The PDK used here is ASAP7 with modified .lib files: the timing, capacitance and power values were changed, while the .lef, .gds and wire RC files are unchanged. All results below are for the modified .lib, and differ from what the original PDK gives.

**src/rtl/adc_pkg.sv**
```systemverilog
// Shared types and constants for the ADC frame capture path.
package adc_pkg;
  typedef enum logic [1:0] {IDLE, ARM, CAPTURE, DONE} adc_state_t;
  typedef enum logic {TRIG_IMMEDIATE = 1'b0, TRIG_RISING = 1'b1} trig_mode_t;
  localparam int ADC_SAMPLE_W = 12;
  localparam int MIN_DIV      = 3;
  localparam int CAP_DELAY    = 2;
endpackage

```
**src/rtl/adc_clk_div.sv**
```systemverilog
// Free-running sample clock divider: period P+1 clk cycles, high for (P+1)>>1,
// with a one-cycle pulse on the first high cycle of each period.
module adc_clk_div
  import adc_pkg::*;
#(
  parameter int DIV_W = 16
) (
  input  logic             clk,
  input  logic             rst,
  input  logic [DIV_W-1:0] cfg_div,
  output logic             sample_clk,
  output logic             sclk_edge
);
  logic [DIV_W-1:0] cnt_q, cnt_d, per_q, per_d, cfg_clamp;
  logic [DIV_W:0]   half;
  logic             wrap, sample_clk_q, sample_clk_d, edge_q, edge_d;

  always_comb begin
    cfg_clamp    = (cfg_div < DIV_W'(MIN_DIV)) ? DIV_W'(MIN_DIV) : cfg_div;
    half         = ({1'b0, per_q} + (DIV_W+1)'(1)) >> 1;
    wrap         = (cnt_q == per_q);
    cnt_d        = wrap ? '0 : cnt_q + DIV_W'(1);
    // The period is only reloaded at wrap so a config change never truncates a period.
    per_d        = wrap ? cfg_clamp : per_q;
    sample_clk_d = ({1'b0, cnt_q} < half);
    edge_d       = (cnt_q == '0);
  end

  always_ff @(posedge clk) begin
    if (rst) begin
      cnt_q        <= '0;
      per_q        <= cfg_clamp;
      sample_clk_q <= 1'b0;
      edge_q       <= 1'b0;
    end else begin
      cnt_q        <= cnt_d;
      per_q        <= per_d;
      sample_clk_q <= sample_clk_d;
      edge_q       <= edge_d;
    end
  end

  assign sample_clk = sample_clk_q;
  assign sclk_edge  = edge_q;
endmodule

```
**src/rtl/adc_frame_ctrl.sv**
```systemverilog
// ADC frame controller: drives the sampler clock, captures samples a fixed
// delay after each sample edge, and writes immediate or triggered frames.
module adc_frame_ctrl
  import adc_pkg::*;
#(
  parameter int SAMPLE_W  = ADC_SAMPLE_W,
  parameter int FRAME_LEN = 256,
  parameter int DIV_W     = 16
) (
  input  logic                         clk,
  input  logic                         rst,
  input  logic [DIV_W-1:0]             cfg_div,
  input  logic                         trig_mode,
  input  logic [SAMPLE_W-1:0]          trig_level,
  input  logic                         start,
  input  logic                         abort,
  input  logic [SAMPLE_W-1:0]          sample_in,
  output logic                         sample_clk,
  output logic                         wr_en,
  output logic [$clog2(FRAME_LEN)-1:0] wr_addr,
  output logic [SAMPLE_W-1:0]          wr_data,
  output logic                         busy,
  output logic                         armed,
  output logic                         frame_done
);
  localparam int AW = $clog2(FRAME_LEN);

  logic                 sclk_edge, cap_stb, trig_hit;
  logic [CAP_DELAY-1:0] stb_pipe_q, stb_pipe_d;
  adc_state_t           state_q;
  logic [AW-1:0]        addr_q, wr_addr_q;
  logic [SAMPLE_W-1:0]  wr_data_q, prev_q;
  logic                 prev_vld_q, wr_en_q, frame_done_q;

  adc_clk_div #(.DIV_W(DIV_W)) u_div (
    .clk       (clk),
    .rst       (rst),
    .cfg_div   (cfg_div),
    .sample_clk(sample_clk),
    .sclk_edge (sclk_edge)
  );

  // Delay the edge so sample_in is taken once the sampler output has settled.
  always_comb begin
    stb_pipe_d = CAP_DELAY'({stb_pipe_q, sclk_edge});
    cap_stb    = stb_pipe_q[CAP_DELAY-1];
    trig_hit   = prev_vld_q && (prev_q < trig_level) && (sample_in >= trig_level);
  end

  always_ff @(posedge clk) begin
    if (rst) stb_pipe_q <= '0;
    else     stb_pipe_q <= stb_pipe_d;
  end

  always_ff @(posedge clk) begin
    if (rst) begin
      state_q      <= IDLE;
      addr_q       <= '0;
      wr_addr_q    <= '0;
      wr_data_q    <= '0;
      prev_q       <= '0;
      prev_vld_q   <= 1'b0;
      wr_en_q      <= 1'b0;
      frame_done_q <= 1'b0;
    end else begin
      wr_en_q      <= 1'b0;
      frame_done_q <= 1'b0;
      if (abort && state_q != IDLE) begin
        state_q <= IDLE;
      end else begin
        case (state_q)
          IDLE: if (start && !abort) begin
            state_q    <= (trig_mode_t'(trig_mode) == TRIG_RISING) ? ARM : CAPTURE;
            addr_q     <= '0;
            prev_vld_q <= 1'b0;
          end
          ARM: if (cap_stb) begin
            prev_q     <= sample_in;
            prev_vld_q <= 1'b1;
            if (trig_hit) begin
              wr_en_q   <= 1'b1;
              wr_addr_q <= '0;
              wr_data_q <= sample_in;
              addr_q    <= AW'(1);
              state_q   <= CAPTURE;
            end
          end
          CAPTURE: begin
            if (cap_stb) begin
              wr_en_q   <= 1'b1;
              wr_addr_q <= addr_q;
              wr_data_q <= sample_in;
              addr_q    <= addr_q + AW'(1);
            end else if (wr_en_q && wr_addr_q == AW'(FRAME_LEN-1)) begin
              // Last write is on the bus this cycle; pulse done on the next.
              state_q      <= DONE;
              frame_done_q <= 1'b1;
            end
          end
          DONE:    state_q <= IDLE;
          default: state_q <= IDLE;
        endcase
      end
    end
  end

  // Abort also cancels a write or done pulse already registered for this cycle.
  assign wr_en      = wr_en_q & ~abort;
  assign frame_done = frame_done_q & ~abort;
  assign wr_addr    = wr_addr_q;
  assign wr_data    = wr_data_q;
  assign busy       = (state_q != IDLE);
  assign armed      = (state_q == ARM);
endmodule
```
**config.mk**
```make
export PLATFORM = asap7
export DESIGN_NAME = adc_frame_ctrl
export DESIGN_NICKNAME = d
export VERILOG_FILES = /design/src/rtl/adc_pkg.sv /design/src/rtl/adc_clk_div.sv /design/src/rtl/adc_frame_ctrl.sv
export SDC_FILE = /design/constraint.sdc
export NUM_CORES = 1
export LEC_CHECK = 0
export BUFFER_PORTS_ARGS = -buffer_cell BUFx4_ASAP7_75t_R
export CAP_MARGIN = 20
export CORE_UTILIZATION = 55
export CORNER = TC
export CTS_CLUSTER_SIZE = 12
export DETAILED_ROUTE_END_ITERATION = 12
export PLACE_DENSITY = 0.85
export SLEW_MARGIN = 20
export SYNTH_ARGS = -nofsm -noshare
export SYNTH_HDL_FRONTEND = slang
export SYNTH_HIERARCHICAL = 1
export SYNTH_MINIMUM_KEEP_SIZE = 0
export SYNTH_SLANG_ARGS = --single-unit
export TC_NLDM_LIB_FILES = /design/modified/asap7sc7p5t_AO_RVT_TT_nldm_211120.lib /design/modified/asap7sc7p5t_INVBUF_RVT_TT_nldm_220122.lib /design/modified/asap7sc7p5t_OA_RVT_TT_nldm_211120.lib /design/modified/asap7sc7p5t_SIMPLE_RVT_TT_nldm_211120.lib /design/modified/asap7sc7p5t_SEQ_RVT_TT_nldm_220123.lib
```
**constraint.sdc**
```tcl
# times in ps, capacitances in fF
create_clock -name clk -period 330 [get_ports clk]
set_input_delay 49.5 -clock clk [delete_from_list [all_inputs] [get_ports clk]]
set_output_delay 49.5 -clock clk [all_outputs]
set_load 1 [all_outputs]
```
**asap7_excerpts/config.mk**
```make
# Some lines of asap7/config.mk
# A value set with ?= is a default, which the design's own settings replace.
export DONT_USE_CELLS          = *x1p*_ASAP7* *xp*_ASAP7*
export DONT_USE_CELLS          += SDF* ICG*
export IO_PLACER_H             ?= M4
export IO_PLACER_V             ?= M5
export PLACE_DENSITY ?= 0.60
export MIN_ROUTING_LAYER       ?= M2
export MIN_CLK_ROUTING_LAYER   ?= M4
export MAX_ROUTING_LAYER       ?= M7
```
**asap7_excerpts/tech.lef**
```lef
# Some lines of asap7/lef/asap7_tech_1x_201209.lef
LAYER M2
  TYPE ROUTING ;
  DIRECTION HORIZONTAL ;
  WIDTH 0.018 ;
  PITCH 0.045 0.036 ;
END M2
LAYER M3
  TYPE ROUTING ;
  DIRECTION VERTICAL ;
  PITCH 0.036 ;
  WIDTH 0.018 ;
END M3
LAYER M4
  TYPE ROUTING ;
  DIRECTION HORIZONTAL ;
  PITCH 0.048 ;
  WIDTH 0.024 ;
END M4
LAYER M5
  TYPE ROUTING ;
  DIRECTION VERTICAL ;
  PITCH 0.048 ;
  WIDTH 0.024 ;
END M5
LAYER M6
  TYPE ROUTING ;
  DIRECTION HORIZONTAL ;
  PITCH 0.064 ;
  WIDTH 0.032 ;
END M6
LAYER M7
  TYPE ROUTING ;
  DIRECTION VERTICAL ;
  PITCH 0.064 ;
  WIDTH 0.032 ;
  TYPE ROUTING ;
  DIRECTION VERTICAL ;
END M7
# Some lines of asap7/lef/asap7sc7p5t_28_R_1x_220121a.lef
SITE asap7sc7p5t
  CLASS CORE ;
  SIZE 0.054 BY 0.270 ;
END asap7sc7p5t
```
**asap7_excerpts/setRC.tcl**
```tcl
# Some lines of asap7/setRC.tcl
# kohm/um and fF/um, for estimates until the routed wires are extracted.
set_layer_rc -layer M2 -resistance 4.62311E-02 -capacitance 1.84542E-01
set_layer_rc -layer M3 -resistance 3.63251E-02 -capacitance 1.53955E-01
set_layer_rc -layer M4 -resistance 2.03083E-02 -capacitance 1.89434E-01
set_layer_rc -layer M5 -resistance 1.93005E-02 -capacitance 1.71593E-01
set_layer_rc -layer M6 -resistance 1.18619E-02 -capacitance 1.76146E-01
set_layer_rc -layer M7 -resistance 1.25311E-02 -capacitance 1.47030E-01
set_wire_rc -signal -resistance 3.23151E-02 -capacitance 1.73323E-01
set_wire_rc -clock -resistance 5.13971E-02 -capacitance 1.44549E-01
```
**asap7_excerpts/modified/cells.lib**
```liberty
/* modified .lib (not the original values) */
/* Excerpt of the modified library that the flow read. It holds, for a selection of cell families,
   the type with the most instances after synthesis. Some cells of the worst setup path after
   synthesis are included. Delay tables are given for some arcs of that path, cut to the rows and
   columns near its slews and loads. Of an arc's conditions, only those that set its delay on the
   path are kept. Further tables are examples, with their first few index points only. Units and
   nominal conditions, the same in each file, are given once. Everything else is left out. */
/* /design/modified/asap7sc7p5t_AO_RVT_TT_nldm_211120.lib (modified) */
library (asap7sc7p5t_AO_RVT_TT_nldm_211120) {
  delay_model : table_lookup;
  capacitive_load_unit (1,ff);
  leakage_power_unit : "1pW";
  time_unit : "1ps";
  voltage_unit : "1V";
  nom_voltage : 0.7;
  lu_table_template (delay_template_7x7_x1) {
    variable_1 : input_net_transition;
    variable_2 : total_output_net_capacitance;
  }
  cell (AO21x1_ASAP7_75t_R) {
    area : 0.08748;
    leakage_power () {
      value : 86.1464;
    }
    pin (Y) {
      direction : output;
      function : "(A1 * A2) + (B)";
      timing () {
        related_pin : "A1";
        timing_sense : positive_unate;
        timing_type : combinational;
        cell_rise (delay_template_7x7_x1) {
          index_1 ("5, 10, 20");
          index_2 ("0.72, 1.44, 2.88");
          values ( \
            "13.2945, 15.9039, 20.6454", \
            "14.1779, 16.786, 21.5232", \
            "15.8006, 18.4114, 23.1582" \
          );
        }
      }
    }
    pin (A1) {
      direction : input;
      capacitance : 0.505983;
    }
    pin (A2) {
      direction : input;
      capacitance : 0.518718;
    }
    pin (B) {
      direction : input;
      capacitance : 0.519371;
    }
  }
}
/* /design/modified/asap7sc7p5t_INVBUF_RVT_TT_nldm_220122.lib (modified) */
library (asap7sc7p5t_INVBUF_RVT_TT_nldm_211120) {
  lu_table_template (delay_template_7x7_x1) {
    variable_1 : input_net_transition;
    variable_2 : total_output_net_capacitance;
  }
  power_lut_template (power_template_7x7_x1) {
    variable_1 : input_transition_time;
    variable_2 : total_output_net_capacitance;
  }
  cell (BUFx2_ASAP7_75t_R) {
    area : 0.0729;
    leakage_power () {
      value : 66.8487;
    }
    pin (Y) {
      direction : output;
      function : "A";
      timing () {
        related_pin : "A";
        timing_sense : positive_unate;
        timing_type : combinational;
        cell_rise (delay_template_7x7_x1) {
          index_1 ("5, 10, 20");
          index_2 ("1.44, 2.88");
          values ( \
            "11.1404, 13.3216", \
            "12.3098, 14.4451", \
            "14.435, 16.5847" \
          );
        }
      }
      internal_power () {
        related_pin : "A";
        rise_power (power_template_7x7_x1) {
          index_1 ("5, 10");
          index_2 ("1.44, 2.88, 5.76");
          values ( \
            "0.152938, 0.160252, 0.166856", \
            "0.14973, 0.156437, 0.163916" \
          );
        }
      }
    }
    pin (A) {
      direction : input;
      capacitance : 0.566336;
    }
  }
  cell (INVx1_ASAP7_75t_R) {
    area : 0.04374;
    leakage_power () {
      value : 25.5794;
    }
    pin (Y) {
      direction : output;
      function : "!A";
      timing () {
        related_pin : "A";
        timing_sense : negative_unate;
        timing_type : combinational;
        cell_rise (delay_template_7x7_x1) {
          index_1 ("5, 10");
          index_2 ("0.72, 1.44");
          values ( \
            "5.31851, 7.57776", \
            "6.69851, 8.94424" \
          );
        }
      }
    }
    pin (A) {
      direction : input;
      capacitance : 0.644725;
    }
  }
}
/* /design/modified/asap7sc7p5t_OA_RVT_TT_nldm_211120.lib (modified) */
library (asap7sc7p5t_OA_RVT_TT_nldm_211120) {
  lu_table_template (delay_template_7x7_x1) {
    variable_1 : input_net_transition;
    variable_2 : total_output_net_capacitance;
  }
  cell (OA211x2_ASAP7_75t_R) {
    area : 0.11664;
    leakage_power () {
      value : 128.341;
    }
    pin (Y) {
      direction : output;
      function : "(A1 * B * C) + (A2 * B * C)";
      timing () {
        related_pin : "A1";
        timing_sense : positive_unate;
        timing_type : combinational;
        cell_rise (delay_template_7x7_x1) {
          index_1 ("5, 10, 20");
          index_2 ("1.44, 2.88");
          values ( \
            "21.0999, 24.4578", \
            "22.23, 25.5921", \
            "24.7124, 28.0624" \
          );
        }
      }
    }
    pin (A1) {
      direction : input;
      capacitance : 0.458806;
    }
    pin (A2) {
      direction : input;
      capacitance : 0.485894;
    }
    pin (B) {
      direction : input;
      capacitance : 0.370183;
    }
    pin (C) {
      direction : input;
      capacitance : 0.380187;
    }
  }
}
/* /design/modified/asap7sc7p5t_SIMPLE_RVT_TT_nldm_211120.lib (modified) */
library (asap7sc7p5t_SIMPLE_RVT_TT_nldm_211120) {
  lu_table_template (delay_template_7x7_x1) {
    variable_1 : input_net_transition;
    variable_2 : total_output_net_capacitance;
  }
  power_lut_template (power_template_7x7_x1) {
    variable_1 : input_transition_time;
    variable_2 : total_output_net_capacitance;
  }
  cell (AND2x4_ASAP7_75t_R) {
    area : 0.1458;
    pin (Y) {
      direction : output;
      function : "(A * B)";
      timing () {
        related_pin : "B";
        timing_sense : positive_unate;
        timing_type : combinational;
        cell_rise (delay_template_7x7_x1) {
          index_1 ("5, 10, 20");
          index_2 ("2.88, 5.76");
          values ( \
            "14.7537, 17.5919", \
            "15.9413, 18.7697", \
            "18.4679, 21.2891" \
          );
        }
      }
    }
    pin (A) {
      direction : input;
      capacitance : 1.11487;
    }
    pin (B) {
      direction : input;
      capacitance : 1.07519;
    }
  }
  cell (AND3x1_ASAP7_75t_R) {
    area : 0.08748;
    leakage_power () {
      value : 57.4332;
    }
    pin (Y) {
      direction : output;
      function : "(A * B * C)";
    }
    pin (A) {
      direction : input;
      capacitance : 0.642833;
    }
    pin (B) {
      direction : input;
      capacitance : 0.602786;
    }
    pin (C) {
      direction : input;
      capacitance : 0.601996;
    }
  }
  cell (MAJx2_ASAP7_75t_R) {
    area : 0.13122;
    leakage_power () {
      value : 116.018;
    }
    pin (Y) {
      direction : output;
      function : "(A * B) + (A * C) + (B * C)";
      timing () {
        related_pin : "A";
        timing_sense : positive_unate;
        timing_type : combinational;
        cell_rise (delay_template_7x7_x1) {
          index_1 ("5, 10");
          index_2 ("1.44, 2.88, 5.76");
          values ( \
            "25.9497, 30.5544, 38.3729", \
            "27.7162, 32.3117, 40.1298" \
          );
        }
      }
    }
    pin (A) {
      direction : input;
      capacitance : 0.549809;
    }
    pin (B) {
      direction : input;
      capacitance : 1.03749;
    }
    pin (C) {
      direction : input;
      capacitance : 0.882289;
    }
  }
  cell (NAND2x1_ASAP7_75t_R) {
    area : 0.08748;
    leakage_power () {
      value : 67.5143;
    }
    pin (Y) {
      direction : output;
      function : "(!A) + (!B)";
      timing () {
        related_pin : "A";
        timing_sense : negative_unate;
        timing_type : combinational;
        cell_rise (delay_template_7x7_x1) {
          index_1 ("5, 10, 20");
          index_2 ("0.72, 1.44");
          values ( \
            "7.47151, 9.60574", \
            "8.7066, 10.9109", \
            "11.3405, 13.5032" \
          );
        }
      }
      internal_power () {
        related_pin : "B";
        rise_power (power_template_7x7_x1) {
          index_1 ("5, 10");
          index_2 ("0.72, 1.44, 2.88");
          values ( \
            "0.143482, 0.14919, 0.153813", \
            "0.137838, 0.142309, 0.147482" \
          );
        }
      }
    }
    pin (A) {
      direction : input;
      capacitance : 1.03969;
    }
    pin (B) {
      direction : input;
      capacitance : 1.03985;
    }
  }
  cell (NOR2x1_ASAP7_75t_R) {
    area : 0.08748;
    leakage_power () {
      value : 51.6996;
    }
    pin (Y) {
      direction : output;
      function : "(!A * !B)";
      timing () {
        related_pin : "A";
        timing_sense : negative_unate;
        timing_type : combinational;
        cell_rise (delay_template_7x7_x1) {
          index_1 ("5, 10, 20");
          index_2 ("0.72, 1.44, 2.88");
          values ( \
            "8.73638, 11.3774, 16.5801", \
            "10.1517, 12.8136, 18.0434", \
            "12.3989, 15.3609, 20.6188" \
          );
        }
      }
    }
    pin (A) {
      direction : input;
      capacitance : 1.13154;
    }
    pin (B) {
      direction : input;
      capacitance : 1.14941;
    }
  }
  cell (OR3x1_ASAP7_75t_R) {
    area : 0.08748;
    leakage_power () {
      value : 56.3083;
    }
    pin (Y) {
      direction : output;
      function : "(A) + (B) + (C)";
    }
    pin (A) {
      direction : input;
      capacitance : 0.609254;
    }
    pin (B) {
      direction : input;
      capacitance : 0.569654;
    }
    pin (C) {
      direction : input;
      capacitance : 0.569948;
    }
  }
  cell (OR5x1_ASAP7_75t_R) {
    area : 0.11664;
    pin (Y) {
      direction : output;
      function : "(A) + (B) + (C) + (D) + (E)";
      timing () {
        related_pin : "D";
        timing_sense : positive_unate;
        timing_type : combinational;
        cell_fall (delay_template_7x7_x1) {
          index_1 ("20, 40");
          index_2 ("1.44, 2.88, 5.76");
          values ( \
            "36.1371, 41.1595, 49.3416", \
            "38.5952, 43.6029, 51.7859" \
          );
        }
      }
    }
    pin (A) {
      direction : input;
      capacitance : 0.532161;
    }
    pin (B) {
      direction : input;
      capacitance : 0.483757;
    }
    pin (C) {
      direction : input;
      capacitance : 0.482046;
    }
    pin (D) {
      direction : input;
      capacitance : 0.482695;
    }
    pin (E) {
      direction : input;
      capacitance : 0.521122;
    }
  }
  cell (XOR2x2_ASAP7_75t_R) {
    area : 0.16038;
    leakage_power () {
      value : 114.862;
    }
    pin (Y) {
      direction : output;
      function : "(A * !B) + (!A * B)";
      timing () {
        related_pin : "B";
        timing_sense : negative_unate;
        timing_type : combinational;
        when : "A";
        cell_rise (delay_template_7x7_x1) {
          index_1 ("10, 20, 40");
          index_2 ("1.44, 2.88");
          values ( \
            "26.7344, 29.6911", \
            "29.4367, 32.393", \
            "34.0202, 37.0278" \
          );
        }
      }
    }
    pin (A) {
      direction : input;
      capacitance : 1.02213;
    }
    pin (B) {
      direction : input;
      capacitance : 1.07895;
    }
  }
}
/* /design/modified/asap7sc7p5t_SEQ_RVT_TT_nldm_220123.lib (modified) */
library (asap7sc7p5t_SEQ_RVT_TT_nldm_220123) {
  lu_table_template (delay_template_7x7) {
    variable_1 : input_net_transition;
    variable_2 : total_output_net_capacitance;
  }
  power_lut_template (passive_power_template_7x1) {
    variable_1 : input_transition_time;
  }
  cell (DFFHQNx1_ASAP7_75t_R) {
    area : 0.2916;
    leakage_power () {
      value : 114.868;
    }
    pin (QN) {
      direction : output;
      function : "IQN";
      timing () {
        related_pin : "CLK";
        timing_sense : non_unate;
        timing_type : rising_edge;
        cell_fall (delay_template_7x7) {
          index_1 ("5, 10, 20");
          index_2 ("1.44, 2.88, 5.76, 11.52");
          values ( \
            "37.9718, 44.2087, 53.5284, 69.0021", \
            "39.2749, 45.5123, 54.8324, 70.3022", \
            "41.7296, 47.9657, 57.2881, 72.7634" \
          );
        }
      }
    }
    pin (CLK) {
      direction : input;
      capacitance : 0.465241;
      internal_power () {
        when : "(!D * !QN)";
        fall_power (passive_power_template_7x1) {
          index_1 ("5, 10");
          values ( \
            "0.338564, 0.336539" \
          );
        }
      }
    }
    pin (D) {
      direction : input;
      capacitance : 0.547646;
    }
    ff (IQN,IQNN) {
      clocked_on : "CLK";
      next_state : "!D";
    }
  }
}
```
Results with the modified .lib:
# Cells and area after synthesis, for the excerpt's cell types
[synth_cell_usage] cell="DFFHQNx1" n=81 total_area_um2=23.620
[synth_cell_usage] cell="INVx1" n=75 total_area_um2=3.280
[synth_cell_usage] cell="BUFx2" n=48 total_area_um2=3.499
[synth_cell_usage] cell="NAND2x1" n=46 total_area_um2=4.024
[synth_cell_usage] cell="AO21x1" n=28 total_area_um2=2.449
[synth_cell_usage] cell="AND3x1" n=27 total_area_um2=2.362
[synth_cell_usage] cell="NOR2x1" n=26 total_area_um2=2.274
[synth_cell_usage] cell="OA211x2" n=24 total_area_um2=2.799
[synth_cell_usage] cell="OR3x1" n=21 total_area_um2=1.837
[synth_cell_usage] cell="XOR2x2" n=19 total_area_um2=3.047
[synth_cell_usage] cell="OR5x1" n=7 total_area_um2=0.816
[synth_cell_usage] cell="MAJx2" n=6 total_area_um2=0.787
[synth_cell_usage] cell="AND2x4" n=2 total_area_um2=0.292
[synth_cell_usage] cell="types not in the excerpt (29)" n=186 total_area_um2=23.138
[synth_cell_usage] cell="all cells" n=596 total_area_um2=74.227

# Worst setup path after synthesis, arc by arc
# No wires, ideal clock.
[synth_path_start] path_type="register -> register" launch_clk_at_ps=0.0
[synth_arcs] cell="DFFHQNx1" arc="CLK->QN" edge_in_out="rise->fall" input_transition_ps=0.0 fanout=7 output_load_fF=4.16 cell_delay_ps=47.0
[synth_arcs] cell="OR5x1" arc="D->Y" edge_in_out="fall->fall" input_transition_ps=32.3 fanout=5 output_load_fF=3.71 cell_delay_ps=45.0
[synth_arcs] cell="OR4x1" arc="D->Y" edge_in_out="fall->fall" input_transition_ps=25.4 fanout=4 output_load_fF=2.73 cell_delay_ps=34.8
[synth_arcs] cell="OR3x1" arc="C->Y" edge_in_out="fall->fall" input_transition_ps=19.2 fanout=6 output_load_fF=4.41 cell_delay_ps=31.7
[synth_arcs] cell="OR4x1" arc="D->Y" edge_in_out="fall->fall" input_transition_ps=24.9 fanout=4 output_load_fF=2.98 cell_delay_ps=35.5
[synth_arcs] cell="OR3x1" arc="C->Y" edge_in_out="fall->fall" input_transition_ps=20.3 fanout=2 output_load_fF=1.66 cell_delay_ps=24.7
[synth_arcs] cell="XOR2x2" arc="B->Y" edge_in_out="fall->rise" input_transition_ps=12.8 fanout=1 output_load_fF=1.07 cell_delay_ps=26.7
[synth_arcs] cell="AND2x4" arc="B->Y" edge_in_out="rise->rise" input_transition_ps=9.0 fanout=1 output_load_fF=0.55 cell_delay_ps=13.4
[synth_capture] arrival_ps=258.9 required_ps=321.1 slack_ps=62.2

Results with the modified .lib:
==> metrics.yaml <==
outcome:
  status: "finished, final reports clean"
synth:
  synth-async-reset-ratio_pct: 0
  synth_area_per_cell_sq_um: 0.125
  synth.distinct_cells: 42
  synthTopCellsByArea: "DFFHQNx1 32%, NAND2x1 5.4%, BUFx2 4.7%, INVx1 4.4%, XOR2x2 4.1%"
  syn_nets: 641
  synth_area_leader_cell: "DFFHQNx1"
  syn_area_sq_um: 74.2
  ys_ff_latch: 81
  ys_warn_count: 33
  synth_cells: 596
  yosysSeqAreaShare_pct: 31.8
  yosysTopAreaCellShare_pct: 31.8
  synth-main-ff-cell: "DFFHQNx1"
power:
  ir_drop_mv: 2.25
  cellPowerDensity_nw_per_um2: 5750
  leakagePower_nw: 42.9
timing:
  tightest_slew_ps: 119
  finClkSkew_ps: 3.39
  rsz0062_at_grt: "no"
  fin_ws_ps: 49.4
  setup_viol_count_final: 0
  slew_violations: 0
  whs_ps: 26.2
  max_clock_freq_ghz: 3.56
  tns_ps: 0
  fin_crit_ps: 281
  hold_viol: 0
  max_slew_margin_pct: 62.7
  final.period_utilization_pct: 85.0
global_routing:
  grt_pass1_wl_microns: 2220
  grt_max_degree: 34
  grtUsageTotal_pct: 9.16
  use_m2_pct: 19.9
  grtUsagem3_pct: 18.8
  grt_overflow: 0
  grt_busiest_layer: "M2"
  first_global_vias: 4991
  use_m4_pct: 2.56
floorplanning:
  dieArea_sq_um: 185
  die_h_microns: 13.6
  num_rows: 42
  initial_core_util_pct: 56.6
  die_w_microns: 13.6
  ioPinCount: 70
  core-area_sq_um: 131
clock_network:
  clock_tree.root_cell: "BUFx4"
  htreeDepth: 3
  numCtsBuffers: 9
  post_cts_resized: 0
  cts.clk_slew.worst_paths_ps: 17
  cts_setup_buffers: 0
  clock-sinks: 81
  cts_tree: "done"
  clock_path_buffers: 2
  clock_latency_ps: 42
  ctsHoldBuffers: 0
critical_path:
  reg2regPathDepth: 7
  crit_path_end: "u_div/cnt_q[15]"
  crit_fanout: 7
  critPathLaunch: "u_div/cnt_q[2]"
  worstPathArrival_ps: 313
  start_kind: "flip-flop"
  setup.worst_path.end_class: "flip-flop"
  regToRegEndpoint: "u_div/cnt_q[15]"
  worstPathRequired_ps: 362
  rrSetupSlack_ps: 49
  path_class: "reg2reg"
  regToRegStartpoint: "u_div/cnt_q[2]"
placed_design:
  hpwl_microns: 1020
  port_buffers: 69
  pre_cts_slack_ps: 52.3
  gp_congestion: 0.539
routing:
  wl_m3_microns: 676
  num_vias: 5277
  antenna_left: 0
  routed_wl_microns: 1350
  routed_via_density: 7.36
  post_drt_wl_per_cell_microns: 1.88
  wl_m2_microns: 508
  drt_iter0_drc: 101
  dr.pass1.iters: 3
  wl_m4_microns: 118
  route.detailed.drc: 0
worst_hold_path:
  hold_class: "in2reg"
  hold_depth: 3
finish:
  final_common_cell: "DFFHQNx1"
  seqCellArea_sq_um: 23.6
  antenna_cells: 0
  areaGrowthSynthToFinish_pct: 10.2
  nFillCells: 670
  layout_common_cells: "81 x DFFHQNx1, 78 x BUFx4, 75 x INVx1"
  final_core_util_pct: 62.4
  nets: 673
  multi_input_area_sq_um: 43.2
  drive_gt1_share_pct: 34.0
job:
  max_cap_viol_count: 0
==> cell type report <==
class	instances	share of cell area (%)
Clock buffer	11	1.46
Timing Repair Buffer	75	9.25
Inverter	75	4.01
Multi-Input combinational cell	386	52.8
Tap cell	84	2.99
Clock inverter	5	0.570
Sequential cell	81	28.9
==> cell usage after synthesis, types with 3 or more instances <==
master    count
AOI21x1      16
OR3x1        21
NOR3x1        3
MAJx2         6
DFFHQNx1     81
NOR2x1       26
AO21x1       28
OR5x1         7
XOR2x2       19
AND4x1        7
INVx1        75
AND3x1       27
OAI22x1       7
BUFx2        48
AO221x1       5
AO222x2       3
AO22x1       13
BUFx3         4
OA21x2       22
AND2x2       15
OR4x1        17
NAND2x1      46
OA22x2        6
XNOR2x2       8
AO32x1        9
OAI21x1      10
AOI211x1     13
OR2x2        12
OA211x2      24
==> kinds of logic (layout without fill, tap and decap cells) <==
group	count (synthesis)	after routing	synth area share [%]
adder cells (fa/ha/maj)	6	6	1.06
XOR/XNOR	28	28	6.07
AO/OA/AOI/OAI	166	166	27.8
flip-flops	81	81	31.8
buffers and inverters	129	166	9.96
AND/OR/NAND/NOR	186	186	23.3
==> routing by layer <==
metal / vias up / share of wire (%)
M7: - / 0
M6: 0 / 0
M5: 0 / 3.1
M4: 45 / 8.8
M3: 289 / 50
M2: 2804 / 38
M1: 2139 / -
==> how the worst min path moves through the flow <==
stage / start / endpoint / slack, ps
after floorplan: stb_pipe_q[0] / stb_pipe_q[1] / 38
after global placement: stb_pipe_q[0] / stb_pipe_q[1] / 38
after detailed placement: stb_pipe_q[0] / stb_pipe_q[1] / 40
after CTS: sample_in[4] / wr_data[4] / 25
after global routing: sample_in[1] / wr_data[1] / 24
final: sample_in[4] / wr_data[4] / 26
==> report_power, final <==
| part | internal [mW] | switching, mW | total (mW) |
|---|---|---|---|
| registers | 0.178 | 0.0177 | 0.196 |
| logic | 0.0477 | 0.0520 | 0.0997 |
| clock network | 0.0653 | 0.109 | 0.175 |
| total | 0.291 | 0.179 | 0.470 |
==> critical path: stages, from the launching register on <==
cell	delay (ps)
DFFHQNx1	54
OR5x1	45
OR4x1	36
OR3x1	33
OR4x1	37
OR3x1	25
XOR2x2	27
AND2x4	14
==> flip-flops by register name, indices dropped and copies added, names as in the netlist <==
signal	flops
addr_q	8
frame_done_q	1
prev_q	12
prev_vld_q	1
state_q	2
stb_pipe_q	2
u_div/cnt_q	16
u_div/per_q	16
u_div/sample_clk	1
u_div/sclk_edge	1
wr_addr	8
wr_data	12
wr_en_q	1
==> through the flow <==
step | total power, mW | area, sq um | cells
floorplan | 0.278 | 74.2 | 596
global placement | 0.299 | 80.1 | 701
detailed placement | 0.301 | 80.1 | 701
CTS | 0.471 | 81.8 | 717
global route | 0.486 | 81.8 | 717
finish | 0.470 | 81.8 | 717
Power figures use the tool's default switching activity.
